**config.mk**
```make
export PLATFORM = asap7
export DESIGN_NAME = matrix_elem_streamer
export DESIGN_NICKNAME = d
export VERILOG_FILES = /design/src/rtl/matrix_elem_streamer.sv
export SDC_FILE = /design/constraint.sdc
export NUM_CORES = 1
export LEC_CHECK = 0
export ABC_CLOCK_PERIOD_IN_PS = 4220
export BUFFER_PORTS_ARGS = -buffer_cell BUFx2_ASAP7_75t_R
export CORE_UTILIZATION = 40
export CORNER = WC
export DETAILED_ROUTE_END_ITERATION = 12
export PLACE_DENSITY = 0.73
export SLEW_MARGIN = 20
export SYNTH_ARGS = -nofsm -noshare
export SYNTH_HDL_FRONTEND = slang
export SYNTH_SLANG_ARGS = --single-unit
```
**constraint.sdc**
```tcl
# times in ps, capacitances in fF
create_clock -name clk -period 4220 [get_ports clk]
set_input_delay 1055 -clock clk [delete_from_list [all_inputs] [get_ports clk]]
set_output_delay 1055 -clock clk [all_outputs]
set_load 10 [all_outputs]
```
**src/rtl/matrix_elem_streamer.sv**
```systemverilog
// matrix_elem_streamer
// Streams a latched packed matrix out one element at a time in row-major
// order over a valid/ready handshake, tagging each element with its row and
// column and flagging end-of-row and end-of-matrix.
module matrix_elem_streamer #(
    parameter int MAX_DIM    = 5,
    parameter int ELEM_WIDTH = 8
) (
    input  logic                                  clk,
    input  logic                                  reset,
    input  logic                                  start,
    input  logic [2:0]                            m,
    input  logic [2:0]                            n,
    input  logic [MAX_DIM*MAX_DIM*ELEM_WIDTH-1:0] matrix_in,
    output logic [ELEM_WIDTH-1:0]                 out_data,
    output logic [2:0]                            out_row,
    output logic [2:0]                            out_col,
    output logic                                  out_valid,
    input  logic                                  out_ready,
    output logic                                  out_last_col,
    output logic                                  out_last,
    output logic                                  busy,
    output logic                                  done,
    output logic                                  err
);

    localparam int NELEM = MAX_DIM * MAX_DIM;
    localparam int MAT_W = NELEM * ELEM_WIDTH;
    localparam int IDXW  = $clog2(NELEM);

    typedef enum logic [1:0] {
        S_IDLE,
        S_SEND,
        S_DONE
    } state_t;

    state_t                r_state;
    state_t                w_state_nxt;

    logic [MAT_W-1:0]      r_mat;
    logic [2:0]            r_m;
    logic [2:0]            r_n;
    logic [2:0]            r_row;
    logic [2:0]            r_col;

    logic [ELEM_WIDTH-1:0] r_out_data;
    logic [2:0]            r_out_row;
    logic [2:0]            r_out_col;
    logic                  r_out_valid;
    logic                  r_out_last_col;
    logic                  r_out_last;
    logic                  r_err;

    logic                  w_dims_ok;
    logic                  w_at_last_col;
    logic                  w_at_last;
    logic                  w_load;
    logic                  w_err_nxt;
    logic [2:0]            w_row_nxt;
    logic [2:0]            w_col_nxt;

    logic [MAT_W-1:0]      w_src;
    logic [2:0]            w_m_sel;
    logic [2:0]            w_n_sel;
    logic [IDXW-1:0]       w_idx;
    logic [ELEM_WIDTH-1:0] w_elem;
    logic                  w_last_col_nxt;
    logic                  w_last_nxt;

    // Dimension validation on the incoming request and position of the
    // element currently presented.
    always_comb begin
        w_dims_ok     = (m != 3'd0) && (m <= 3'(MAX_DIM)) &&
                        (n != 3'd0) && (n <= 3'(MAX_DIM));
        w_at_last_col = (r_col == (r_n - 3'd1));
        w_at_last     = w_at_last_col && (r_row == (r_m - 3'd1));
    end

    // Next-state logic: request handling, row-major walk and the done step.
    always_comb begin
        w_state_nxt = r_state;
        w_load      = 1'b0;
        w_err_nxt   = 1'b0;
        w_row_nxt   = r_row;
        w_col_nxt   = r_col;
        case (r_state)
            S_IDLE: begin
                if (start) begin
                    if (w_dims_ok) begin
                        w_load      = 1'b1;
                        w_row_nxt   = 3'd0;
                        w_col_nxt   = 3'd0;
                        w_state_nxt = S_SEND;
                    end else begin
                        w_err_nxt   = 1'b1;
                    end
                end
            end
            S_SEND: begin
                if (out_ready) begin
                    if (w_at_last) begin
                        w_state_nxt = S_DONE;
                    end else if (w_at_last_col) begin
                        w_col_nxt = 3'd0;
                        w_row_nxt = r_row + 3'd1;
                    end else begin
                        w_col_nxt = r_col + 3'd1;
                    end
                end
            end
            S_DONE: begin
                w_state_nxt = S_IDLE;
            end
            default: begin
                w_state_nxt = S_IDLE;
            end
        endcase
    end

    // The element for the next cycle is fetched from matrix_in directly on
    // the load cycle so (0,0) is presented in the very next cycle.
    always_comb begin
        w_src   = w_load ? matrix_in : r_mat;
        w_m_sel = w_load ? m : r_m;
        w_n_sel = w_load ? n : r_n;
        w_idx   = IDXW'(w_row_nxt) * IDXW'(MAX_DIM) + IDXW'(w_col_nxt);
    end

    // Element multiplexer over the packed matrix.
    always_comb begin
        w_elem = '0;
        for (int unsigned k = 0; k < NELEM; k++) begin
            if (w_idx == IDXW'(k)) begin
                w_elem = w_src[k*ELEM_WIDTH +: ELEM_WIDTH];
            end
        end
    end

    // End-of-row and end-of-matrix flags for the next presented element.
    always_comb begin
        w_last_col_nxt = (w_col_nxt == (w_n_sel - 3'd1));
        w_last_nxt     = w_last_col_nxt && (w_row_nxt == (w_m_sel - 3'd1));
    end

    // State register.
    always_ff @(posedge clk or posedge reset) begin
        if (reset) begin
            r_state <= S_IDLE;
        end else begin
            r_state <= w_state_nxt;
        end
    end

    // Walk counters, latched dimensions and latched matrix.
    always_ff @(posedge clk or posedge reset) begin
        if (reset) begin
            r_row <= '0;
            r_col <= '0;
            r_m   <= '0;
            r_n   <= '0;
            r_mat <= '0;
        end else begin
            r_row <= w_row_nxt;
            r_col <= w_col_nxt;
            if (w_load) begin
                r_m   <= m;
                r_n   <= n;
                r_mat <= matrix_in;
            end
        end
    end

    // Registered stream outputs; recomputed from unchanged counters while
    // stalled, so they hold stable until the transfer.
    always_ff @(posedge clk or posedge reset) begin
        if (reset) begin
            r_out_valid    <= 1'b0;
            r_out_data     <= '0;
            r_out_row      <= '0;
            r_out_col      <= '0;
            r_out_last_col <= 1'b0;
            r_out_last     <= 1'b0;
        end else if (w_state_nxt == S_SEND) begin
            r_out_valid    <= 1'b1;
            r_out_data     <= w_elem;
            r_out_row      <= w_row_nxt;
            r_out_col      <= w_col_nxt;
            r_out_last_col <= w_last_col_nxt;
            r_out_last     <= w_last_nxt;
        end else begin
            r_out_valid    <= 1'b0;
            r_out_data     <= '0;
            r_out_row      <= '0;
            r_out_col      <= '0;
            r_out_last_col <= 1'b0;
            r_out_last     <= 1'b0;
        end
    end

    // Invalid-dimension pulse register.
    always_ff @(posedge clk or posedge reset) begin
        if (reset) begin
            r_err <= 1'b0;
        end else begin
            r_err <= w_err_nxt;
        end
    end

    assign out_data     = r_out_data;
    assign out_row      = r_out_row;
    assign out_col      = r_out_col;
    assign out_valid    = r_out_valid;
    assign out_last_col = r_out_last_col;
    assign out_last     = r_out_last;
    assign busy         = (r_state != S_IDLE);
    assign done         = (r_state == S_DONE);
    assign err          = r_err;

endmodule

```
# [Word-level counts from Yosys, hierarchy flattened]
# Cells that the tools add are included.
[classes] addsub=7 multipliers=1 n_div=0 n_lt_le_gt_ge=2 n_eq_ne=31 shifts=0 muxes=57 n_bitwise=0 n_reduce_logical=10
[op_table] operator="$mux 8" count=26
[op_table] operator="$mux 200" count=1
[op_table] operator="$eq 5x5->1 const B" count=9
[op_table] operator="$mux 3" count=14
[op_table] operator="$eq 5x4->1 const B" count=8
[op_table] operator="$eq 5x3->1 const B" count=4
[op_table] operator="$eq 3x3->1" count=4
[op_table] operator="$pmux 3 s2" count=2
[op_table] operator="$sub 3x1->3 const B" count=4
[op_table] operator="$eq 5x2->1 const B" count=2
[op_table] operator="$mux 1" count=9
[op_table] operator="$mux 2" count=4
[op_table] operator="$add 3x1->3 const B" count=2
[op_table] operator="$le 3x3->1 const B" count=2
[op_table] operator="$reduce_bool 3->1" count=2
[op_table] operator="$add 5x3->5" count=1
[op_table] operator="$eq 5x1->1 const B" count=1
[op_table] operator="$logic_and 1x1->1" count=5
[op_table] operator="$logic_not 5->1" count=1
[op_table] operator="$mul 3x3->5 const B" count=1
[op_table] operator="$eq 2x1->1 const B" count=2
[op_table] operator="$pmux 2 s2" count=1
[op_table] operator="$eq 2x2->1 const B" count=1
[op_table] operator="$logic_not 2->1" count=1
[op_table] operator="$reduce_bool 2->1" count=1
[totals] reg_bits=232 latchBits=0 mem_bits_rw=0 rom_bits=0 input_bits=210 output_inout_bits=20 word_cells=121 memories=0

# [Longest topological paths before layout]
# Gate-level depths: netlist (run 1).
[logic_depth] ltp_word=36 depth_mapped=22 ltp_nobuf=18

# [Least setup slack after synthesis (run 1)]
# Ideal clock, no wire load.
[synth_path] path_kind="input-to-reg" startpoint="input port m[1]" endpoint="register r_out_data[5], in the netlist out_data[5]" setup_ps=11.2 arrival_ps=1888.9 required_ps=4208.8 slack_ps=2319.9 cell_stages=20 path_buffers=3 path_cell_list="OA33x2 AND4x1 OR2x2 OAI22x1 AO21x1 AND2x2 BUFx3 AND2x2 FAx1 INVx1 AND4x1 AO221x1 XNOR2x1 BUFx3 AND3x1 OR3x1 AO221x1 OR4x1 AO32x1 BUFx2"
[synth_between] word_cells_on_any_way=72 cone_classes="1 x add/sub; 1 x mul; 1 x order compare; 25 x eq/ne; 39 x mux; 5 x reduce/logical"
[synth_rtl] element="from (decl)" line="12" rtl="input logic [2:0] m,"
[synth_rtl] element="$le 3x3->1 or $reduce_bool 3->1 (tied branches)" line="73" rtl="w_dims_ok = (m != 3'd0) && (m <= 3'(MAX_DIM)) &&"
[synth_rtl] element="$logic_and 1x1->1 (*) (2 in a row)" line="73"
[synth_rtl] element="$logic_and 1x1->1 (*)" line="74" rtl="(n != 3'd0) && (n <= 3'(MAX_DIM));"
[synth_rtl] element="$mux 3 (*)" line="89" rtl="if (w_dims_ok) begin"
[synth_rtl] element="$mux 3 (*)" line="88" rtl="if (start) begin"
[synth_rtl] element="$pmux 3 s2 (*)" line="86" rtl="case (r_state)"
[synth_rtl] element="via w_col_nxt[0]" line="60" rtl="logic [2:0] w_col_nxt;"
[synth_rtl] element="$add 5x3->5 (*)" line="126" rtl="w_idx = IDXW'(w_row_nxt) * IDXW'(MAX_DIM) + IDXW'(w_col_nxt);"
[synth_rtl] element="$logic_not 5->1" line="133" rtl="if (w_idx == IDXW'(k)) begin"
[synth_rtl] element="$mux 8 (24 in a row)" line="133"
[synth_rtl] element="$mux 8 (*)" line="133"
[synth_rtl] element="$mux 8 (*)" line="183" rtl="end else if (w_state_nxt == S_SEND) begin"
[synth_rtl] element="to (signal assigned)" line="185" rtl="r_out_data <= w_elem;"
[synth_rtl] element="to (decl)" line="46" rtl="logic [ELEM_WIDTH-1:0] r_out_data;"
# The timed path passes the listed nets; every way through them passes the cells marked *.

# [Worst setup path in the final report (run 1)]
[layout_path] startpoint="input port n[2]" endpoint="register r_out_data[2], in the netlist out_data[2]"
[layout_between] word_cells_on_any_way=71 cone_classes="1 x add/sub; 1 x mul; 1 x order compare; 25 x eq/ne; 39 x mux; 4 x reduce/logical"
[layout_rtl] element="from (decl)" line="13" rtl="input logic [2:0] n,"
[layout_rtl] element="branches (longest 2 deep; another with $le 3x3->1)"
[layout_rtl] element="$logic_and 1x1->1 (*)" line="74"
[layout_rtl] element="$mux 3 (*)" line="89"
[layout_rtl] element="$mux 3 (*)" line="88"
[layout_rtl] element="$pmux 3 s2 (*)" line="86"
[layout_rtl] element="via w_col_nxt[2]" line="60"
[layout_rtl] element="$add 5x3->5 (*)" line="126"
[layout_rtl] element="$logic_not 5->1" line="133"
[layout_rtl] element="$mux 8 (24 in a row)" line="133"
[layout_rtl] element="$mux 8 (*)" line="133"
[layout_rtl] element="$mux 8 (*)" line="183"
# Mark *: on every way through the listed nets, which the timed path passes.

==> results.json, run 1 <==
{
  "synth_seq_area_share_pct": 50.8,
  "drive_gt1_share_pct": 25.6,
  "synthCells": 1136,
  "row_count": 76,
  "insertion_delay_ps": 147,
  "place_ws_ps": 2082,
  "status": "completed",
  "drc_errors": 0,
  "finalSetupTns_ps": 0,
  "critPathMaxStageDelay_ps": 120,
  "hpwl_mm": 3.68,
  "grt_pass1_wl_mm": 7.00,
  "worst_ep_required_time_ps": 4331,
  "max_freq_ghz": 0.499,
  "grt_pass1_vias": 11800,
  "drtAntennaViolNets": 0,
  "ios": 230,
  "final_net_count": 1749,
  "cts-htree-levels": 1,
  "hold_class": "flip-flop to flip-flop",
  "antenna_cells": 0,
  "cp_max_fo": 58,
  "synth_flop_cell": "DFFASRHQNx1",
  "ir_drop_mv": 0.535,
  "syn_area_sq_um": 172,
  "clk_path_buf_depth": 3,
  "slowest_stage": "BUFx5",
  "ys_warn_count": 1,
  "powerDensity_mw_per_mm2": 1550,
  "io_buffers": 229,
  "grt_max_degree": 81,
  "cts.sinks": 231,
  "area_growth_pct": 19.4,
  "cts_buffers": 28,
  "rsz0062_at_grt": "no",
  "cts_tree": "done",
  "place_congestion": 0.614,
  "cap_viol_max_count": 0,
  "grt.overflow.total": 0,
  "setup_violations": 0,
  "setup_ws_ps": 2217,
  "critPathArrivalTime_ps": 2114,
  "ys_seq_elements": 231,
  "routed_wl_mm": 4.88,
  "p_leak_nw": 1840,
  "drv_slew": 0,
  "cts_resized": 0,
  "crit_chain": "BUFx2 -> OA33x2 -> AND4x1 -> AND2x2 -> BUFx5 -> AO21x1 -> AOI21x1 -> OAI21x1 -> INVx2 -> XNOR2x2 -> AND4x1 -> OR2x2 -> AND2x2 -> AND3x1 -> AO221x1 -> OR4x1 -> AO32x1",
  "via_per_inst": 7.75,
  "period_share_pct": 47.5,
  "async_flop_share_pct": 100,
  "final-hold-violation-count": 0,
  "core_area_sq_um": 424,
  "synthDistinctLibCells": 45,
  "avgSynthCellArea_sq_um": 0.152,
  "critPathCaptureType": "flip-flop",
  "critical_path_class": "input pin to flip-flop",
  "root_buffer": "BUFx4",
  "die_x_um": 22.8,
  "cts_setup_buffers": 0,
  "tightest_slew_ps": 249,
  "dieArea_sq_um": 518,
  "slew_headroom_pct": 22.2,
  "cts.clk_slew.worst_paths_ps": 22,
  "die_h_um": 22.8,
  "post_drt_wl_per_cell_um": 2.85,
  "start_util_pct": 40.6,
  "cts_hold_buf": 0,
  "dr.pass1.iters": 4,
  "grt_use_total_pct": 11.1,
  "worst_clock_skew_ps": 10.7,
  "post-route-min-period_ps": 2003,
  "vias": 13300,
  "critPathLaunchType": "input pin",
  "drt_iter0_drc": 544
}
==> metal layers <==
layer | wire length [um] | vias up | GRT usage (%)
M4 | 714 | 226 | 3.32
M6 | 1 | 0 | 0
M2 | 1520 | 7236 | 24.9
M1 | - | 4555 | -
M3 | 2350 | 1240 | 22.5
M5 | 291 | 4 | 4.02
M7 | 0 | - | 0
==> cell families after synthesis <==
kind of cell,share of synthesized area (%)
flip-flops,50.8
AND/OR/NAND/NOR,19.9
buffers and inverters,5.78
AO/OA/AOI/OAI,21.9
XOR/XNOR,1.23
other,0.0254
adder cells (fa/ha/maj),0.271
==> synth_stat cells, types with 4 or more instances <==
cell type	number	area share, %
OR3x1	21	1.1
AND2x2	31	1.6
AND5x1	8	0.54
OR4x1	20	1.2
INVx2	7	0.24
XNOR2x2	8	0.74
OR5x1	4	0.27
AOI22x1	4	0.34
OAI21x1	4	0.27
INVx1	40	1.0
AO221x1	27	2.3
BUFx3	7	0.36
AND4x1	15	0.89
AOI21x1	8	0.54
AO22x1	13	0.99
OA21x2	20	1.2
BUFx2	91	3.9
NAND2x1	23	1.2
OA31x2	4	0.51
AO222x2	7	0.71
AO32x1	31	2.1
NOR2x1	212	11
OA211x2	7	0.47
DFFASRHQNx1	231	51
AOI221x1	4	0.47
AND3x1	31	1.6
AO21x1	224	11
OR2x2	8	0.41
==> where the power goes <==
part | internal (mW) | total, mW | switching, mW
Combinational | 0.0783 | 0.174 | 0.0945
Clock | 0.0270 | 0.0451 | 0.0179
Sequential | 0.0881 | 0.101 | 0.0120
Total | 0.193 | 0.320 | 0.124
==> flip-flops by register name, indices dropped and copies added (netlist names) <==
name / cells
r_state: 2
err: 1
r_m: 3
out_last_col: 1
r_mat: 200
r_col: 3
r_row: 3
out_row: 3
r_n: 3
out_last: 1
out_data: 8
out_col: 3
==> critical path, delay by kind of cell <==
| kind | cells | cell delay [ps] |
|---|---|---|
| buffers and inverters | 3 | 183 |
| AOI/OAI and AO/OA | 6 | 264 |
| xor gates and xnor gates | 1 | 60 |
| and+or+nand+nor | 7 | 527 |
==> layout make-up <==
class / count / area [sq um]
Clock buffer: 50 / 7.74
Multi-Input combinational cell: 755 / 74.7
Sequential cell: 231 / 87.6
Fill cell: 2106 / 219
Tie cell: 231 / 10.1
Inverter: 47 / 2.20
Clock inverter: 2 / 0.160
Timing Repair Buffer: 244 / 18.9
Tap cell: 152 / 4.43
==> metrics by stage <==
step,instance area [sq um],power [mW],std cells,util (%),hold WS (ps)
floorplan,182,0.257,1366,-,94.7
global placement,197,0.270,1654,46.3,104
detailed placement,197,0.271,1654,46.3,104
CTS,205,0.316,1706,48.2,104
global route,206,0.328,1712,48.5,109
finish,206,0.320,1712,48.5,105
==> cells in the final DEF, fill, tap and decap left out, types with 6 or more instances in the layout <==
master,Yosys,routed
TIEHIx1,1,231
XNOR2x2,8,8
INVx2,7,7
INVx1,40,39
AND5x1,8,8
AO222x2,7,7
AO32x1,31,31
NOR2x1,212,212
AO22x1,13,13
AND3x1,31,31
OA211x2,7,7
OR2x2,8,8
AOI21x1,8,8
AO21x1,224,224
OA21x2,20,20
DFFASRHQNx1,231,231
BUFx2,91,239
OR3x1,21,21
AO221x1,27,27
OR4x1,20,20
AND2x2,31,31
BUFx5,0,6
NAND2x1,23,23
BUFx8,0,38
AND4x1,15,15
==> worst paths after layout <==
kind | start | endpoint | slack [ps] | cells past startpoint
hold / removal | r_mat[41] | r_mat[41] | 105 | 2
max in group asynchronous | reset | r_m[2] | 2997 | 4
min in group asynchronous | reset | r_mat[185] | 958 | 2
setup / recovery | n[2] | out_data[2] | 2217 | 17
setup reg to reg | r_col[0] | out_data[2] | 2986 | 18
hold reg to reg | r_mat[41] | r_mat[41] | 105 | 2
Power figures use the tool's default switching activity.
==> run 2: changes to the inputs <==
--- a/config.mk
+++ b/config.mk
@@ -5,12 +5,12 @@
 export SDC_FILE = /design/constraint.sdc
 export NUM_CORES = 1
 export LEC_CHECK = 0
-export ABC_CLOCK_PERIOD_IN_PS = 4220
+export ABC_CLOCK_PERIOD_IN_PS = 1810
 export BUFFER_PORTS_ARGS = -buffer_cell BUFx2_ASAP7_75t_R
 export CORE_UTILIZATION = 40
 export CORNER = WC
 export DETAILED_ROUTE_END_ITERATION = 12
-export PLACE_DENSITY = 0.73
+export PLACE_DENSITY = 0.75
 export SLEW_MARGIN = 20
 export SYNTH_ARGS = -nofsm -noshare
 export SYNTH_HDL_FRONTEND = slang
==> constraint.sdc (replaced) <==
# times in ps, capacitances in fF
create_clock -name clk -period 1810 [get_ports clk]
set_input_delay 452.5 -clock clk [delete_from_list [all_inputs] [get_ports clk]]
set_output_delay 452.5 -clock clk [all_outputs]
set_load 10 [all_outputs]
==> results.json, run 2 (synthesis gave the netlist of run 1 again) <==
{
  "hpwl_mm": 3.66,
  "post_drt_wl_per_cell_um": 2.86,
  "insertion_delay_ps": 148,
  "mostFrequentLayoutCell": "BUFx2",
  "grt_pass1_wl_mm": 6.94,
  "start_util_pct": 40.6,
  "fill_cells": 2092,
  "whs_path_depth": 2,
  "vias": 13200,
  "critPathLaunchType": "input pin",
  "post-route-min-period_ps": 1369,
  "die_h_um": 22.8,
  "p_leak_nw": 1860,
  "critical_path_class": "input pin to flip-flop",
  "drive_gt1_share_pct": 25.2,
  "cts.clk_slew.worst_paths_ps": 24,
  "fin_area_sq_um": 205,
  "worst_clock_skew_ps": 9.96,
  "rsz0062_at_grt": "no",
  "tightest_slew_ps": 233,
  "die_x_um": 22.8,
  "final-hold-violation-count": 0,
  "critPathCaptureType": "flip-flop",
  "cts.sinks": 231,
  "setup_violations": 0,
  "p_total_mw": 0.728,
  "max_freq_ghz": 0.731,
  "largest_register_ff_count": 200,
  "drv_slew": 0,
  "min_to": "r_mat[15]",
  "largest_register": "r_mat",
  "hold_ws_ps": 103,
  "drc_errors": 0,
  "status": "completed",
  "powerDensity_mw_per_mm2": 3550,
  "cts_resized": 0,
  "cap_viol_max_count": 0,
  "placed_cell_area_sq_um": 197,
  "critPathArrivalTime_ps": 1504,
  "drt_iter0_drc": 545,
  "r2r_slack_ps": 598,
  "hp-start": "r_mat[15]",
  "postLayoutCoreUtil_pct": 48.3,
  "clk_path_buf_depth": 3,
  "routed_wl_mm": 4.86,
  "io_buffers": 229,
  "core_area_sq_um": 424,
  "cts_setup_buffers": 0,
  "r2r-start": "r_col[0]",
  "final_net_count": 1750,
  "drtAntennaViolNets": 0,
  "cts-htree-levels": 1,
  "finalSetupTns_ps": 0,
  "cts_buffers": 27,
  "row_count": 76,
  "grt_use_total_pct": 11.0,
  "hold_class": "flip-flop to flip-flop",
  "dieArea_sq_um": 518,
  "ir_drop_mv": 1.16,
  "reg2reg_to": "out_data[0]",
  "ios": 230,
  "via_per_inst": 7.74,
  "place_ws_ps": 285,
  "rr_worst_depth": 17,
  "place_congestion": 0.646,
  "cp_max_fo": 15,
  "cts_tree": "done",
  "final_cell_mix": "BUFx2, DFFASRHQNx1, TIEHIx1, AO21x1, NOR2x1",
  "place_inst": 1654,
  "cts_hold_buf": 0,
  "slew_headroom_pct": 27.3,
  "dr.pass1.iters": 4,
  "fin_cells": 1703,
  "setup_ws_ps": 441,
  "area_growth_pct": 18.9,
  "grt_max_degree": 91,
  "worst_ep_required_time_ps": 1945,
  "antenna_cells": 0,
  "root_buffer": "BUFx4",
  "grt.overflow.total": 0,
  "grt_pass1_vias": 11800,
  "period_share_pct": 75.6
}
==> run 2: cell count changes in the layout (fill, tap and decap cells not counted), sizes merged <==
cell / previous run / this run
BUF: 294 / 285
==> run 2: area by class of cell <==
cell class	count	area (sq um)	share of cell area, %
Sequential cell	231	87.6	42.7
Multi-Input combinational cell	755	74.7	36.5
Timing Repair Buffer	246	19.8	9.68
Tie cell	231	10.1	4.93
Clock buffer	39	5.89	2.88
Tap cell	152	4.43	2.16
Inverter	47	2.20	1.07
Clock inverter	2	0.160	0.0783
==> run 2: how the worst max path moves through the flow <==
stage,from,end,slack [ps],depth (start not counted)
after floorplan,reset,err,238,1
after CTS,m[1],out_data[0],437,18
final,m[1],out_data[0],441,17
after detailed placement,m[1],out_data[0],285,18
after global routing,m[1],out_data[2],427,17
after global placement,m[1],out_data[0],309,18
==> run 2: metal layers <==
layer | vias up | GRT usage [%] | routed length [um]
M5 | 4 | 4.15 | 319
M7 | - | 0 | 0
M2 | 7144 | 24.1 | 1480
M1 | 4549 | - | -
M6 | 0 | 0 | 0
M4 | 263 | 3.73 | 744
M3 | 1218 | 22.3 | 2320
==> run 2: power breakdown <==
group / total, mW / switching (mW) / internal [mW]
combinational: 0.406 / 0.221 / 0.184
sequential: 0.234 / 0.0278 / 0.205
clock: 0.0879 / 0.0399 / 0.0479
total: 0.728 / 0.289 / 0.437
==> run 2: critical path: stages <==
cell,delay [ps]
BUFx2,26
OA33x2,44
AND4x1,78
OR2x2,60
INVx1,18
AOI221x1,90
INVx2,81
AND2x2,61
FAx1,52
INVx1,31
MAJx2,50
AO32x1,120
AND3x1,96
AO222x2,84
OR3x1,51
OR4x1,61
OA21x2,38
